`config.mk`:
```
export PLATFORM = asap7
export DESIGN_NAME = rca_wide_add_seq
export DESIGN_NICKNAME = d
export VERILOG_FILES = /design/src/rtl/rca_pkg.sv /design/src/rtl/rca_wide_add_seq.sv
export SDC_FILE = /design/constraint.sdc
export NUM_CORES = 1
export LEC_CHECK = 0
export ABC_AREA = 1
export BUFFER_PORTS_ARGS = -buffer_cell BUFx4_ASAP7_75t_R
export CORE_ASPECT_RATIO = 2
export CORE_MARGIN = 3
export CORE_UTILIZATION = 44
export CORNER = BC
export DETAILED_ROUTE_END_ITERATION = 8
export PLACE_DENSITY_LB_ADDON = 0.08
export SETUP_SLACK_MARGIN = 5.0
export SYNTH_ARGS = -nofsm -noshare
export SYNTH_HDL_FRONTEND = slang
export SYNTH_SLANG_ARGS = --single-unit
```
`constraint.sdc`:
```
# times in ps, capacitances in fF
create_clock -name clk -period 605 [get_ports clk]
set_clock_uncertainty 20 [all_clocks]
set_input_delay 181.5 -clock clk [delete_from_list [all_inputs] [get_ports clk]]
set_output_delay 181.5 -clock clk [all_outputs]
set_load 0.5 [all_outputs]
```
`src/rtl/rca_pkg.sv`:
```
// Shared types for blocks built around the 4-bit ripple-carry adder slice.
package rca_pkg;

  localparam int SLICE_W = 4;

  typedef logic [SLICE_W-1:0] slice_t;

  typedef enum logic [1:0] {
    IDLE = 2'd0,
    RUN  = 2'd1,
    DONE = 2'd2
  } state_t;

endpackage

```
`src/rtl/rca_wide_add_seq.sv`:
```
// Wide adder that time-multiplexes an external 4-bit RCA, one nibble per cycle, LSB first.
// Latency NSLICE cycles after acceptance; holds result in DONE until out_ready, single op in flight.
module rca_wide_add_seq
  import rca_pkg::*;
#(
  parameter int WIDTH = 16
) (
  input  logic               clk,
  input  logic               rst,
  input  logic               in_valid,
  output logic               in_ready,
  input  logic [WIDTH-1:0]   op_a,
  input  logic [WIDTH-1:0]   op_b,
  input  logic               op_cin,
  output logic               out_valid,
  input  logic               out_ready,
  output logic [WIDTH-1:0]   result,
  output logic               carry_out,
  output logic [SLICE_W-1:0] add_a,
  output logic [SLICE_W-1:0] add_b,
  output logic               add_cin,
  input  logic [SLICE_W-1:0] add_sum,
  input  logic               add_cout
);

  localparam int NSLICE = WIDTH / SLICE_W;
  localparam int IDX_W  = (NSLICE > 1) ? $clog2(NSLICE) : 1;
  localparam logic [IDX_W-1:0] LAST_IDX = IDX_W'(NSLICE - 1);

  if ((WIDTH % SLICE_W) != 0 || WIDTH < SLICE_W) begin : g_width_check
    $error("rca_wide_add_seq: WIDTH must be a positive multiple of 4");
  end

  state_t           state;
  logic [IDX_W-1:0] idx;
  logic             carry;
  logic [WIDTH-1:0] a_q;
  logic [WIDTH-1:0] b_q;

  assign in_ready  = (state == IDLE);
  assign out_valid = (state == DONE);

  // Operand slices are only presented to the RCA while running; idle/done drive zeros.
  always_comb begin
    add_a   = '0;
    add_b   = '0;
    add_cin = 1'b0;
    if (state == RUN) begin
      add_a   = a_q[idx*SLICE_W +: SLICE_W];
      add_b   = b_q[idx*SLICE_W +: SLICE_W];
      add_cin = carry;
    end
  end

  always_ff @(posedge clk or posedge rst) begin
    if (rst) begin
      state     <= IDLE;
      idx       <= '0;
      carry     <= 1'b0;
      a_q       <= '0;
      b_q       <= '0;
      result    <= '0;
      carry_out <= 1'b0;
    end else begin
      case (state)
        IDLE: begin
          if (in_valid) begin
            a_q   <= op_a;
            b_q   <= op_b;
            carry <= op_cin;
            idx   <= '0;
            state <= RUN;
          end
        end
        RUN: begin
          result[idx*SLICE_W +: SLICE_W] <= add_sum;
          carry <= add_cout;
          if (idx == LAST_IDX) begin
            carry_out <= add_cout;
            idx       <= '0;
            state     <= DONE;
          end else begin
            idx <= idx + 1'b1;
          end
        end
        DONE: begin
          if (out_ready) state <= IDLE;
        end
        default: state <= IDLE;
      endcase
    end
  end

endmodule
```
==> metrics.md, run 1 <==
| Metric | Value |
|---|---|
| Hold buffers post-CTS | `0` |
| Mapped Cells | `358` |
| Final WL | `between 900 and 1000 um` |
| Synth warn | `1` |
| Compound-cell area share of the yosys netlist | `17.5%` |
| DIE AREA | `276 um2` |
| Via density | `5.10` |
| Reg2Reg Depth | `5` |
| Layout cell share with drive strength beyond 1 | `21.8%` |
| Run status | `finished clean` |
| I/O Buffers | `69` |
| Placer Congestion | `approximately 0.53` |
| Worst path required time | `slightly above 400 ps` |
| Worst-Skew Late Latency | `44 ps` |
| Via count | `approximately 3,000` |
| Layout Nets | `518` |
| Die height | `between 20 and 25 um` |
| H-tree depth | `2` |
| Fill cells | `618` |
| Area of the multi-input gates | `20.5 um2` |
| Unrepaired setup endpoints after global routing | `no` |
| Worst-path clk slew | `23 ps` |
| Initial DRC count | `between 70 and 80` |
| Seq cells post-synth | `54` |
| Core ar. | `104 um2` |
| Clock sink count | `54` |
| Grt M3 use | `9.27%` |
| Die W | `between 10 and 15 um` |
| Synthesized area | `approximately 47 um2` |
| XOR/XNOR Fraction of Synth Area | `0%` |
| # IOs | `70` |
| WP data arrival | `241 ps` |
| Area Overhead vs Synth | `24.2%` |
| Hold_sp | `result[11]$_DFFE_PP0P_` |
| Largest net degree at the start of global routing | `55` |
| Relative max-transition margin | `47.7%` |
| Post-synthesis simple-gate area fraction | `25.8%` |
| Setup_tns | `0 ps` |
| Fin crit period | `442 ps` |
| Max VDD drop | `2.89 mV` |
| Clk root buf | `BUFx4` |
| Synth cell types | `20` |
| WHS Endpoint | `result[11]$_DFFE_PP0P_` |
| Hold path depth | `3` |
| Drc violations | `0` |
| Max_cap viols | `0` |
| Static leakage | `0.0265 uW` |
| Sequential area share after synthesis | `43.2%` |
| Setup slack, reg-to-reg | `approximately 340 ps` |
| Slowest Stage Delay on Critical Path | `50 ps` |
| GRT M4 Usage | `2.29%` |
| Family with the most delay on the worst path | `buffers and inverters` |
| Setup Buffers After CTS | `0` |
| Adder-Cell Fraction of Synth Area | `0%` |
| DP HPWL | `799 um` |
| Final Cycle Share | `around three quarters` |
| Worst setup SP type | `flop` |
| Ant. Diodes | `0` |
| RR Startpoint | `state[0]$_DFFE_PP0P_` |
| First-pass GRT wire length | `between 1500 and 2000 um` |
| Number of gates resized after CTS | `0` |
| Starting density of the core | `45.4%` |
| CP Max Fanout | `22` |
| Num CTS Buffers | `5` |
| Bufs on Longest Clock Path | `2` |
| Worst path slowest cell | `INVx2` |
| Tightest Pin Transition | `around 170 ps` |
| Pwr dens | `13,700 nW/um2` |
| Total GRT Usage | `4.42%` |
| Main combinational cell family by area after synthesis | `simple AND/OR/NAND/NOR gates` |
| Hold Fails Final Rpt | `0` |
| F_max | `2.26 GHz` |
| Area taken by flip-flops and latches | `20.5 um2` |
| TritonCTS clock tree | `built` |
| Worst min path class | `flop to flop` |
| Crit-path cells | `BUFx3, INVx2, NOR2x1, OAI21x1, AOI21x1, BUFx4` |
| WL/cell | `1.69 um` |
| M2 GRT Util | `7.49%` |
| Worst path bufs/invs | `3` |
| RR Endpoint | `a_q[12]$_DFFE_PP0P_` |
| First drt pass iteration count | `3` |
| Final Util | `about 56%` |
| GR Overflow Total | `0` |
| Synth Area per Inst | `0.132 um2` |
| Row count | `53` |
| Slew Limit Fails | `0` |
| Crit. End Element | `output port` |
| GR peak layer | `M3` |
| Crit Path Class | `flop to output port` |
| Final setup viols | `0` |
| Vias in the first global route | `2,980` |
| ANT nets after route | `0` |
[area by class of cell]
| type | count | share of cell area, % |
|---|---|---|
| Tie cell | 54 | 4.01 |
| Sequential cell | 54 | 34.8 |
| Clock buffer | 6 | 0.991 |
| Timing Repair Buffer | 72 | 12.5 |
| Multi-Input combinational cell | 192 | 34.8 |
| Tap cell | 106 | 5.25 |
| Inverter | 97 | 7.33 |
| Clock inverter | 2 | 0.273 |
[placed cells by master, fill, tap and decap left out]
master        n
AND2x4        1
AO22x1        1
AOI21x1      10
BUFx2         1
BUFx3         2
BUFx4        74
BUFx6f        1
DFFASRHQNx1  54
INVx1        94
INVx2         2
INVx3         1
INVx4         2
NAND2x1      52
NAND2x2      12
NAND3x1       9
NOR2x1       43
NOR2x2        4
OA21x2        4
OAI21x1      55
OAI22x1       1
TIEHIx1      54
[worst max path at each step]
stage / start / end / slack [ps] / cells past startpoint
final: idx[0]$_DFFE_PP0P_ / add_a[2] / 163 / 6
after global routing: idx[0]$_DFFE_PP0P_ / add_b[0] / 151 / 6
after CTS: idx[0]$_DFFE_PP0P_ / add_a[2] / 159 / 6
after detailed placement: idx[0]$_DFFE_PP0P_ / add_a[2] / 211 / 6
after global placement: idx[0]$_DFFE_PP0P_ / add_b[0] / 215 / 6
after floorplan: idx[0]$_DFFE_PP0P_ / add_a[0] / 265 / 5
[routing by layer]
metal	vias up	wire length [um]
M1	1225	-
M2	1606	305
M3	101	508
M4	43	94
M5	0	80
M6	0	0
M7	-	0
[cells in the mapped netlist]
library cell,n,area (um2)
INVx4,1,0.0875
BUFx12f,3,0.787
INVx2,2,0.117
AND2x4,1,0.146
AO22x1,1,0.131
NAND3x1,9,1.44
INVx1,94,4.11
AOI21x1,10,1.17
NAND2x1,52,4.55
OAI22x1,1,0.146
BUFx6f,3,0.437
OAI21x1,55,6.42
NOR2x2,4,0.583
OA21x2,4,0.408
TIEHIx1,1,0.0437
DFFASRHQNx1,54,20.5
NOR2x1,43,3.76
BUFx3,4,0.350
BUFx4f,4,0.467
NAND2x2,12,1.75
[power by group]
part | internal, uW | leakage [uW] | switching [uW]
registers | 228 | 0.00622 | 53.3
logic | 191 | 0.0198 | 263
clock network | 24.1 | 0.000538 | 44.9
total | 444 | 0.0265 | 361
[state kept, by name, summed over array words and instances, names as in the netlist]
| name | flops |
|---|---|
| carry | 1 |
| idx | 2 |
| state | 2 |
| a_q | 16 |
| carry_out | 1 |
| b_q | 16 |
| result | 16 |
[cell families (layout without fill, tap and decap cells)]
| family | after synthesis | count (layout) |
|---|---|---|
| other | 1 | 54 |
| buffers and inverters | 111 | 177 |
| AND/OR/NAND/NOR | 121 | 121 |
| flip-flops | 54 | 54 |
| AO/OA/AOI/OAI | 71 | 71 |
[tightest hold or removal path, stage by stage, from the launching register on]
cell,delay (ps)
DFFASRHQNx1,40
INVx1,8
NAND2x1,9
NAND2x1,6
[through the flow]
stage / power (uW) / instances / hold WS (ps) / instance area (um2) / worst slack, ps
floorplan: 657 / 411 / 27.3 / 49.7 / 265
global placement: 743 / 575 / 28.6 / 58.1 / 215
detailed placement: 748 / 575 / 28.3 / 58.1 / 211
CTS: 816 / 583 / 28.8 / 58.8 / 159
global route: 842 / 583 / 30.7 / 58.8 / 151
finish: 805 / 583 / 28.8 / 58.8 / 163
No activity file was read; power rests on OpenSTA's default activity.
==> inputs of run 2 (changes only) <==
Clock period 605 ps to 418 ps, I/O delays scaled along.
==> run 2 against run 1 <==
  * Utilization increased by 0.41 points
  * Die area unchanged
  * Sequential cell count unchanged
  * Non-clock buffer count increased by 2
  * Clock power increased by 75%
  * Combinational power increased by 46%
  * Worst setup slack got worse by 120 ps
  * Critical path type unchanged
  * Critical endpoint is now add_a[1]
  * Highest routed layer unchanged
  * Cell count increased by 0.34%
  * Hold slack got worse by 0.26 ps
  * Largest power group unchanged
==> metrics.md, run 2 (synthesis results as in run 1) <==
| Metric | Value |
|---|---|
| Starting density of the core | `45.4% (unchanged)` |
| Commonest non-fill, non-tap cell in the layout | `INVx1 (unchanged)` |
| Vias in the first global route | `3,067 (was 2,980)` |
| Crit Path Class | `flop to output port (unchanged)` |
| M4 WL post-DR | `97 um (was 94 um)` |
| Hold Fails Final Rpt | `0 (unchanged)` |
| First-pass GRT wire length | `1560 um (was 1530 um)` |
| ANT nets after route | `0 (unchanged)` |
| Static leakage | `0.0270 uW (was 0.0265 uW)` |
| Die W | `13.3 um (unchanged)` |
| Area Overhead vs Synth | `25.1% (was 24.2%)` |
| Number of gates resized after CTS | `0 (unchanged)` |
| WP data arrival | `229 ps (was 241 ps)` |
| Worst path required time | `273 ps (was 404 ps)` |
| Clk root buf | `BUFx4 (unchanged)` |
| Relative max-transition margin | `58.1% (was 47.7%)` |
| First drt pass iteration count | `4 (was 3)` |
| WL/cell | `1.70 um (was 1.69 um)` |
| Max VDD drop | `3.69 mV (was 2.89 mV)` |
| Run status | `finished clean (unchanged)` |
| # IOs | `70 (unchanged)` |
| Fin crit period | `around 370 ps` |
| Top Registers | `a_q (16), b_q (16), result (16) (unchanged)` |
| Worst-Skew Late Latency | `44 ps (about the same)` |
| F_max | `2.67 GHz` |
| Num CTS Buffers | `5 (unchanged)` |
| Pwr dens | `20,000 nW/um2 (was 13,700 nW/um2)` |
| Setup_tns | `0 ps (unchanged)` |
| Most frequent cells in the layout | `94 x INVx1, 74 x BUFx4, 55 x OAI21x1, 54 x DFFASRHQNx1, 54 x TIEHIx1 (unchanged)` |
| Tightest Pin Transition | `134 ps (was 167 ps)` |
| Via density | `5.10 (about the same)` |
| Worst-path clk slew | `22 ps (was 23 ps)` |
| Bufs on Longest Clock Path | `2 (unchanged)` |
| Row count | `53 (unchanged)` |
| TritonCTS clock tree | `built (unchanged)` |
| Final setup viols | `0 (unchanged)` |
| Final Cell Area | `59.3 um2 (was 58.8 um2)` |
| CP Max Fanout | `13 (was 22)` |
| Placer Congestion | `0.523 (was 0.525)` |
| Initial DRC count | `41 (was 76)` |
| DIE AREA | `276 um2 (unchanged)` |
| Largest net degree at the start of global routing | `55 (unchanged)` |
| Slew Limit Fails | `0 (unchanged)` |
| Final WL | `993 um (was 988 um)` |
| Layout cell share with drive strength beyond 1 | `22.1% (was 21.8%)` |
| Routed M3 length | `508 um (unchanged)` |
| Core ar. | `104 um2 (unchanged)` |
| H-tree depth | `2 (unchanged)` |
| M2 WL | `298 um (was 305 um)` |
| Total GRT Usage | `4.48% (was 4.42%)` |
| Worst min path class | `flop to flop (unchanged)` |
| I/O Buffers | `69 (unchanged)` |
| Hold buffers post-CTS | `0 (unchanged)` |
| Cell Area, Placed | `58.3 um2 (was 58.1 um2)` |
| Drc violations | `0 (unchanged)` |
| DP HPWL | `803 um (was 799 um)` |
| Fill cells | `635 (was 618)` |
| Ant. Diodes | `0 (unchanged)` |
| Setup Buffers After CTS | `0 (unchanged)` |
| Clock sink count | `54 (unchanged)` |
| Die height | `20.7 um (unchanged)` |
| Worst setup SP type | `flop (unchanged)` |
| Final Cycle Share | `89.5%` |
| GR Overflow Total | `0 (unchanged)` |
| Crit. End Element | `output port (unchanged)` |
| Layout Nets | `520 (was 518)` |
| Via count | `2,984 (was 2,975)` |
| Max_cap viols | `0 (unchanged)` |
| Unrepaired setup endpoints after global routing | `no (unchanged)` |
[run 2: final timing paths]
check | startpoint | to | slack [ps] | cells past startpoint
max in group asynchronous | rst | result[2]$_DFFE_PP0P_ | 248 | 3
setup / recovery | state[0]$_DFFE_PP0P_ | add_a[1] | 44 | 4
hold / removal | result[9]$_DFFE_PP0P_ | result[9]$_DFFE_PP0P_ | 28 | 3
min in group asynchronous | rst | b_q[8]$_DFFE_PP0P_ | 95 | 3
hold reg to reg | result[9]$_DFFE_PP0P_ | result[9]$_DFFE_PP0P_ | 28 | 3
setup reg to reg | state[0]$_DFFE_PP0P_ | a_q[9]$_DFFE_PP0P_ | 185 | 5
[run 2: final cells by class]
class / count / area, um2 / area share [%]
Sequential cell: 54 / 20.5 / 34.5
Inverter: 97 / 4.32 / 7.28
Tap cell: 106 / 3.09 / 5.22
Tie cell: 54 / 2.36 / 3.99
Multi-Input combinational cell: 192 / 20.5 / 34.6
Timing Repair Buffer: 74 / 7.54 / 12.7
Clock buffer: 8 / 0.991 / 1.67
[run 2: through the flow]
| step | worst slack (ps) | util (%) | std cells | hold slack (ps) | power (uW) |
|---|---|---|---|---|---|
| global placement | 95.8 | 55.9 | 577 | 28.6 | 1070 |
| global route | 31.8 | 56.8 | 585 | 31.0 | 1240 |
| floorplan | 135 | - | 411 | 27.3 | 950 |
| detailed placement | 91.7 | 55.9 | 577 | 28.3 | 1080 |
| CTS | 41.0 | 56.8 | 585 | 28.8 | 1200 |
| finish | 44.0 | 56.8 | 585 | 28.5 | 1180 |
[run 2: critical path, stage by stage, from the launching register on]
cell and delay, ps:
DFFASRHQNx1 63, INVx1 23, NAND2x1 57, AOI21x1 15, BUFx4 23
[run 2: power by group]
| part | switching, uW | internal [uW] | total [uW] |
|---|---|---|---|
| Clock | 61.8 | 58.8 | 121 |
| Combinational | 388 | 274 | 662 |
| Sequential | 70.6 | 330 | 401 |
[run 2: per-layer routing]
layer | vias up | track usage [%] | share of wire [%]
M1 | 1229 | - | -
M2 | 1615 | 7.22 | 30
M3 | 99 | 9.50 | 51
M4 | 41 | 2.41 | 9.8
M5 | 0 | 2.79 | 9.1
M6 | 0 | 0 | 0
M7 | - | 0 | 0
==> inputs of run 3 (changes only) <==
Clock period 418 ps to 350 ps, I/O delays scaled along.
==> run 3 against run 2 <==
  * Cell area up 0.39%
  * Utilization up 0.22 points
  * Total power up 18%
  * Routed wire length up 0.30%
  * Global-route usage about the same
  * Via count up 0.74%
  * Clock power down 3%
  * Critical path depth up 1
  * Largest cell class unchanged
  * Sequential power up 16%
  * Non-clock buffer count up 5
  * Combinational power up 23%
==> metrics.md, run 3 (synthesis results as in run 1) <==
| Metric | Value |
|---|---|
| Worst setup SP type | `flop (unchanged)` |
| Hold Fails Final Rpt | `0 (unchanged)` |
| DP HPWL | `832 um (was 803 um)` |
| Starting density of the core | `45.4% (unchanged)` |
| Worst min path class | `flop to flop (unchanged)` |
| RR Endpoint | `result[3]$_DFFE_PP0P_ (was a_q[9]$_DFFE_PP0P_)` |
| GR Overflow Total | `0 (unchanged)` |
| TritonCTS clock tree | `built (unchanged)` |
| Fill cells | `602 (was 635)` |
| Slowest Stage Delay on Critical Path | `48 ps (was 63 ps)` |
| Clock sink count | `54 (unchanged)` |
| Bufs on Longest Clock Path | `2 (unchanged)` |
| Critical Path End | `add_b[2] (was add_a[1])` |
| Final WL | `996 um (was 993 um)` |
| Static leakage | `0.0271 uW (was 0.0270 uW)` |
| Run status | `finished clean (unchanged)` |
| Top Registers | `a_q (16), b_q (16), result (16) (unchanged)` |
| Cell Area, Placed | `58.6 um2 (was 58.3 um2)` |
| Total GRT Usage | `4.52% (was 4.48%)` |
| RR Startpoint | `idx[0]$_DFFE_PP0P_ (was state[0]$_DFFE_PP0P_)` |
| Largest net degree at the start of global routing | `35 (was 55)` |
| Tightest Pin Transition | `118 ps (was 134 ps)` |
| Crit. End Element | `output port (unchanged)` |
| Via count | `3,006 (was 2,984)` |
| Reg2Reg Depth | `6 (was 5)` |
| Setup_tns | `0 ps (unchanged)` |
| Area of the multi-input gates | `20.5 um2 (unchanged)` |
| Post-placement setup slack | `58.8 ps (was 91.7 ps)` |
| Relative max-transition margin | `63.2% (was 58.1%)` |
| Area Overhead vs Synth | `25.6% (was 25.1%)` |
| Final Cycle Share | `about 93%` |
| Max_cap viols | `0 (unchanged)` |
| Core ar. | `104 um2 (unchanged)` |
| Number of gates resized after CTS | `0 (unchanged)` |
| Clk root buf | `BUFx4 (unchanged)` |
| Worst-path clk slew | `23 ps (was 22 ps)` |
| Setup Buffers After CTS | `0 (unchanged)` |
| Crit Path Class | `flop to output port (unchanged)` |
| Die height | `20.7 um (unchanged)` |
| Num CTS Buffers | `5 (unchanged)` |
| Most frequent cells in the layout | `94 x INVx1, 74 x BUFx4, 55 x OAI21x1, 54 x DFFASRHQNx1, 54 x TIEHIx1 (unchanged)` |
| Via density | `5.09 (was 5.10)` |
| Commonest non-fill, non-tap cell in the layout | `INVx1 (unchanged)` |
| Hold buffers post-CTS | `0 (unchanged)` |
| Fin crit period | `324 ps` |
| First-pass GRT wire length | `1570 um (was 1560 um)` |
| Area taken by flip-flops and latches | `20.5 um2 (unchanged)` |
| WP data arrival | `199 ps (was 229 ps)` |
| Drc violations | `0 (unchanged)` |
| Initial DRC count | `27 (was 41)` |
| WL/cell | `1.69 um (was 1.70 um)` |
| H-tree depth | `2 (unchanged)` |
| Layout cell share with drive strength beyond 1 | `22.9% (was 22.1%)` |
| F_max | `3.08 GHz` |
| Row count | `53 (unchanged)` |
| Worst Setup SP | `idx[0]$_DFFE_PP0P_ (was state[0]$_DFFE_PP0P_)` |
| DIE AREA | `276 um2 (unchanged)` |
| Worst path slowest cell | `DFFASRHQNx1 (unchanged)` |
| Vias in the first global route | `3,003 (was 3,067)` |
| Layout Nets | `525 (was 520)` |
| Crit-path cells | `BUFx3, NOR2x1, OAI21x1, AOI21x1, BUFx4 (was INVx1, NAND2x1, AOI21x1, BUFx4)` |
| ANT nets after route | `0 (unchanged)` |
| Worst-Skew Late Latency | `45 ps (was 44 ps)` |
| Die W | `13.3 um (unchanged)` |
| Ant. Diodes | `0 (unchanged)` |
| Pwr dens | `23,500 nW/um2 (was 20,000 nW/um2)` |
| Unrepaired setup endpoints after global routing | `no (unchanged)` |
| Final WS setup | `25.8 ps (was 44.0 ps)` |
| Worst path required time | `225 ps (was 273 ps)` |
| Max VDD drop | `3.90 mV (was 3.69 mV)` |
| Slew Limit Fails | `0 (unchanged)` |
| Placer Congestion | `0.528 (was 0.523)` |
| Final setup viols | `0 (unchanged)` |
| I/O Buffers | `69 (unchanged)` |
| Final Cell Area | `59.5 um2 (was 59.3 um2)` |
| # IOs | `70 (unchanged)` |
| First drt pass iteration count | `2 (was 4)` |
| Setup slack, reg-to-reg | `135 ps (was 185 ps)` |
| CP Max Fanout | `21 (was 13)` |
==> run 3: layer usage <==
metal	global-route usage [%]	vias up	part of all wire, %	routed length (um)
M7	0	-	0	0
M6	0	0	0	0
M5	2.64	2	8.7	87
M4	2.36	50	10	103
M3	9.78	122	52	518
M2	7.27	1593	29	287
M1	-	1239	-	-
==> run 3: final cells by class <==
cell class,count,area share [%]
repair buffers,79,13.5
flip-flops and latches,54,34.4
clock buffers,7,1.10
well taps,106,5.19
inverters,97,7.25
tie cells,54,3.97
multi-input cells,192,34.5
clock inverters,1,0.123
==> run 3: stage by stage <==
stage	total power, uW	util, %	hold WS, ps	instances
floorplan	1130	-	27.3	411
global placement	1290	56.2	28.5	580
detailed placement	1300	56.2	28.6	580
CTS	1410	56.9	29.2	588
global route	1470	57.0	30.5	590
finish	1400	57.0	28.9	590
==> run 3: how the worst min path moves through the flow <==
stage | startpoint | to | slack (ps) | cells after the start
3_3_place_gp | result[7]$_DFFE_PP0P_ | result[7]$_DFFE_PP0P_ | 28 | 3
5_1_grt | result[9]$_DFFE_PP0P_ | result[9]$_DFFE_PP0P_ | 30 | 3
2_1_floorplan | result[10]$_DFFE_PP0P_ | result[10]$_DFFE_PP0P_ | 27 | 3
6_report | result[6]$_DFFE_PP0P_ | result[6]$_DFFE_PP0P_ | 29 | 3
4_1_cts | result[8]$_DFFE_PP0P_ | result[8]$_DFFE_PP0P_ | 29 | 3
3_5_place_dp | result[9]$_DFFE_PP0P_ | result[9]$_DFFE_PP0P_ | 29 | 3
==> run 3: worst max-delay path, delay by kind of cell, from the launching register on <==
family	cells	cell delay [ps]
buf+inv	2	61
simple gates	1	16
compound gates	2	23
flops	1	48
==> run 3: power breakdown <==
part | switching (uW) | internal (uW) | leakage, uW
Clock | 73.1 | 43.4 | 0.000516
Sequential | 72.0 | 394 | 0.00622
Combinational | 479 | 337 | 0.0204
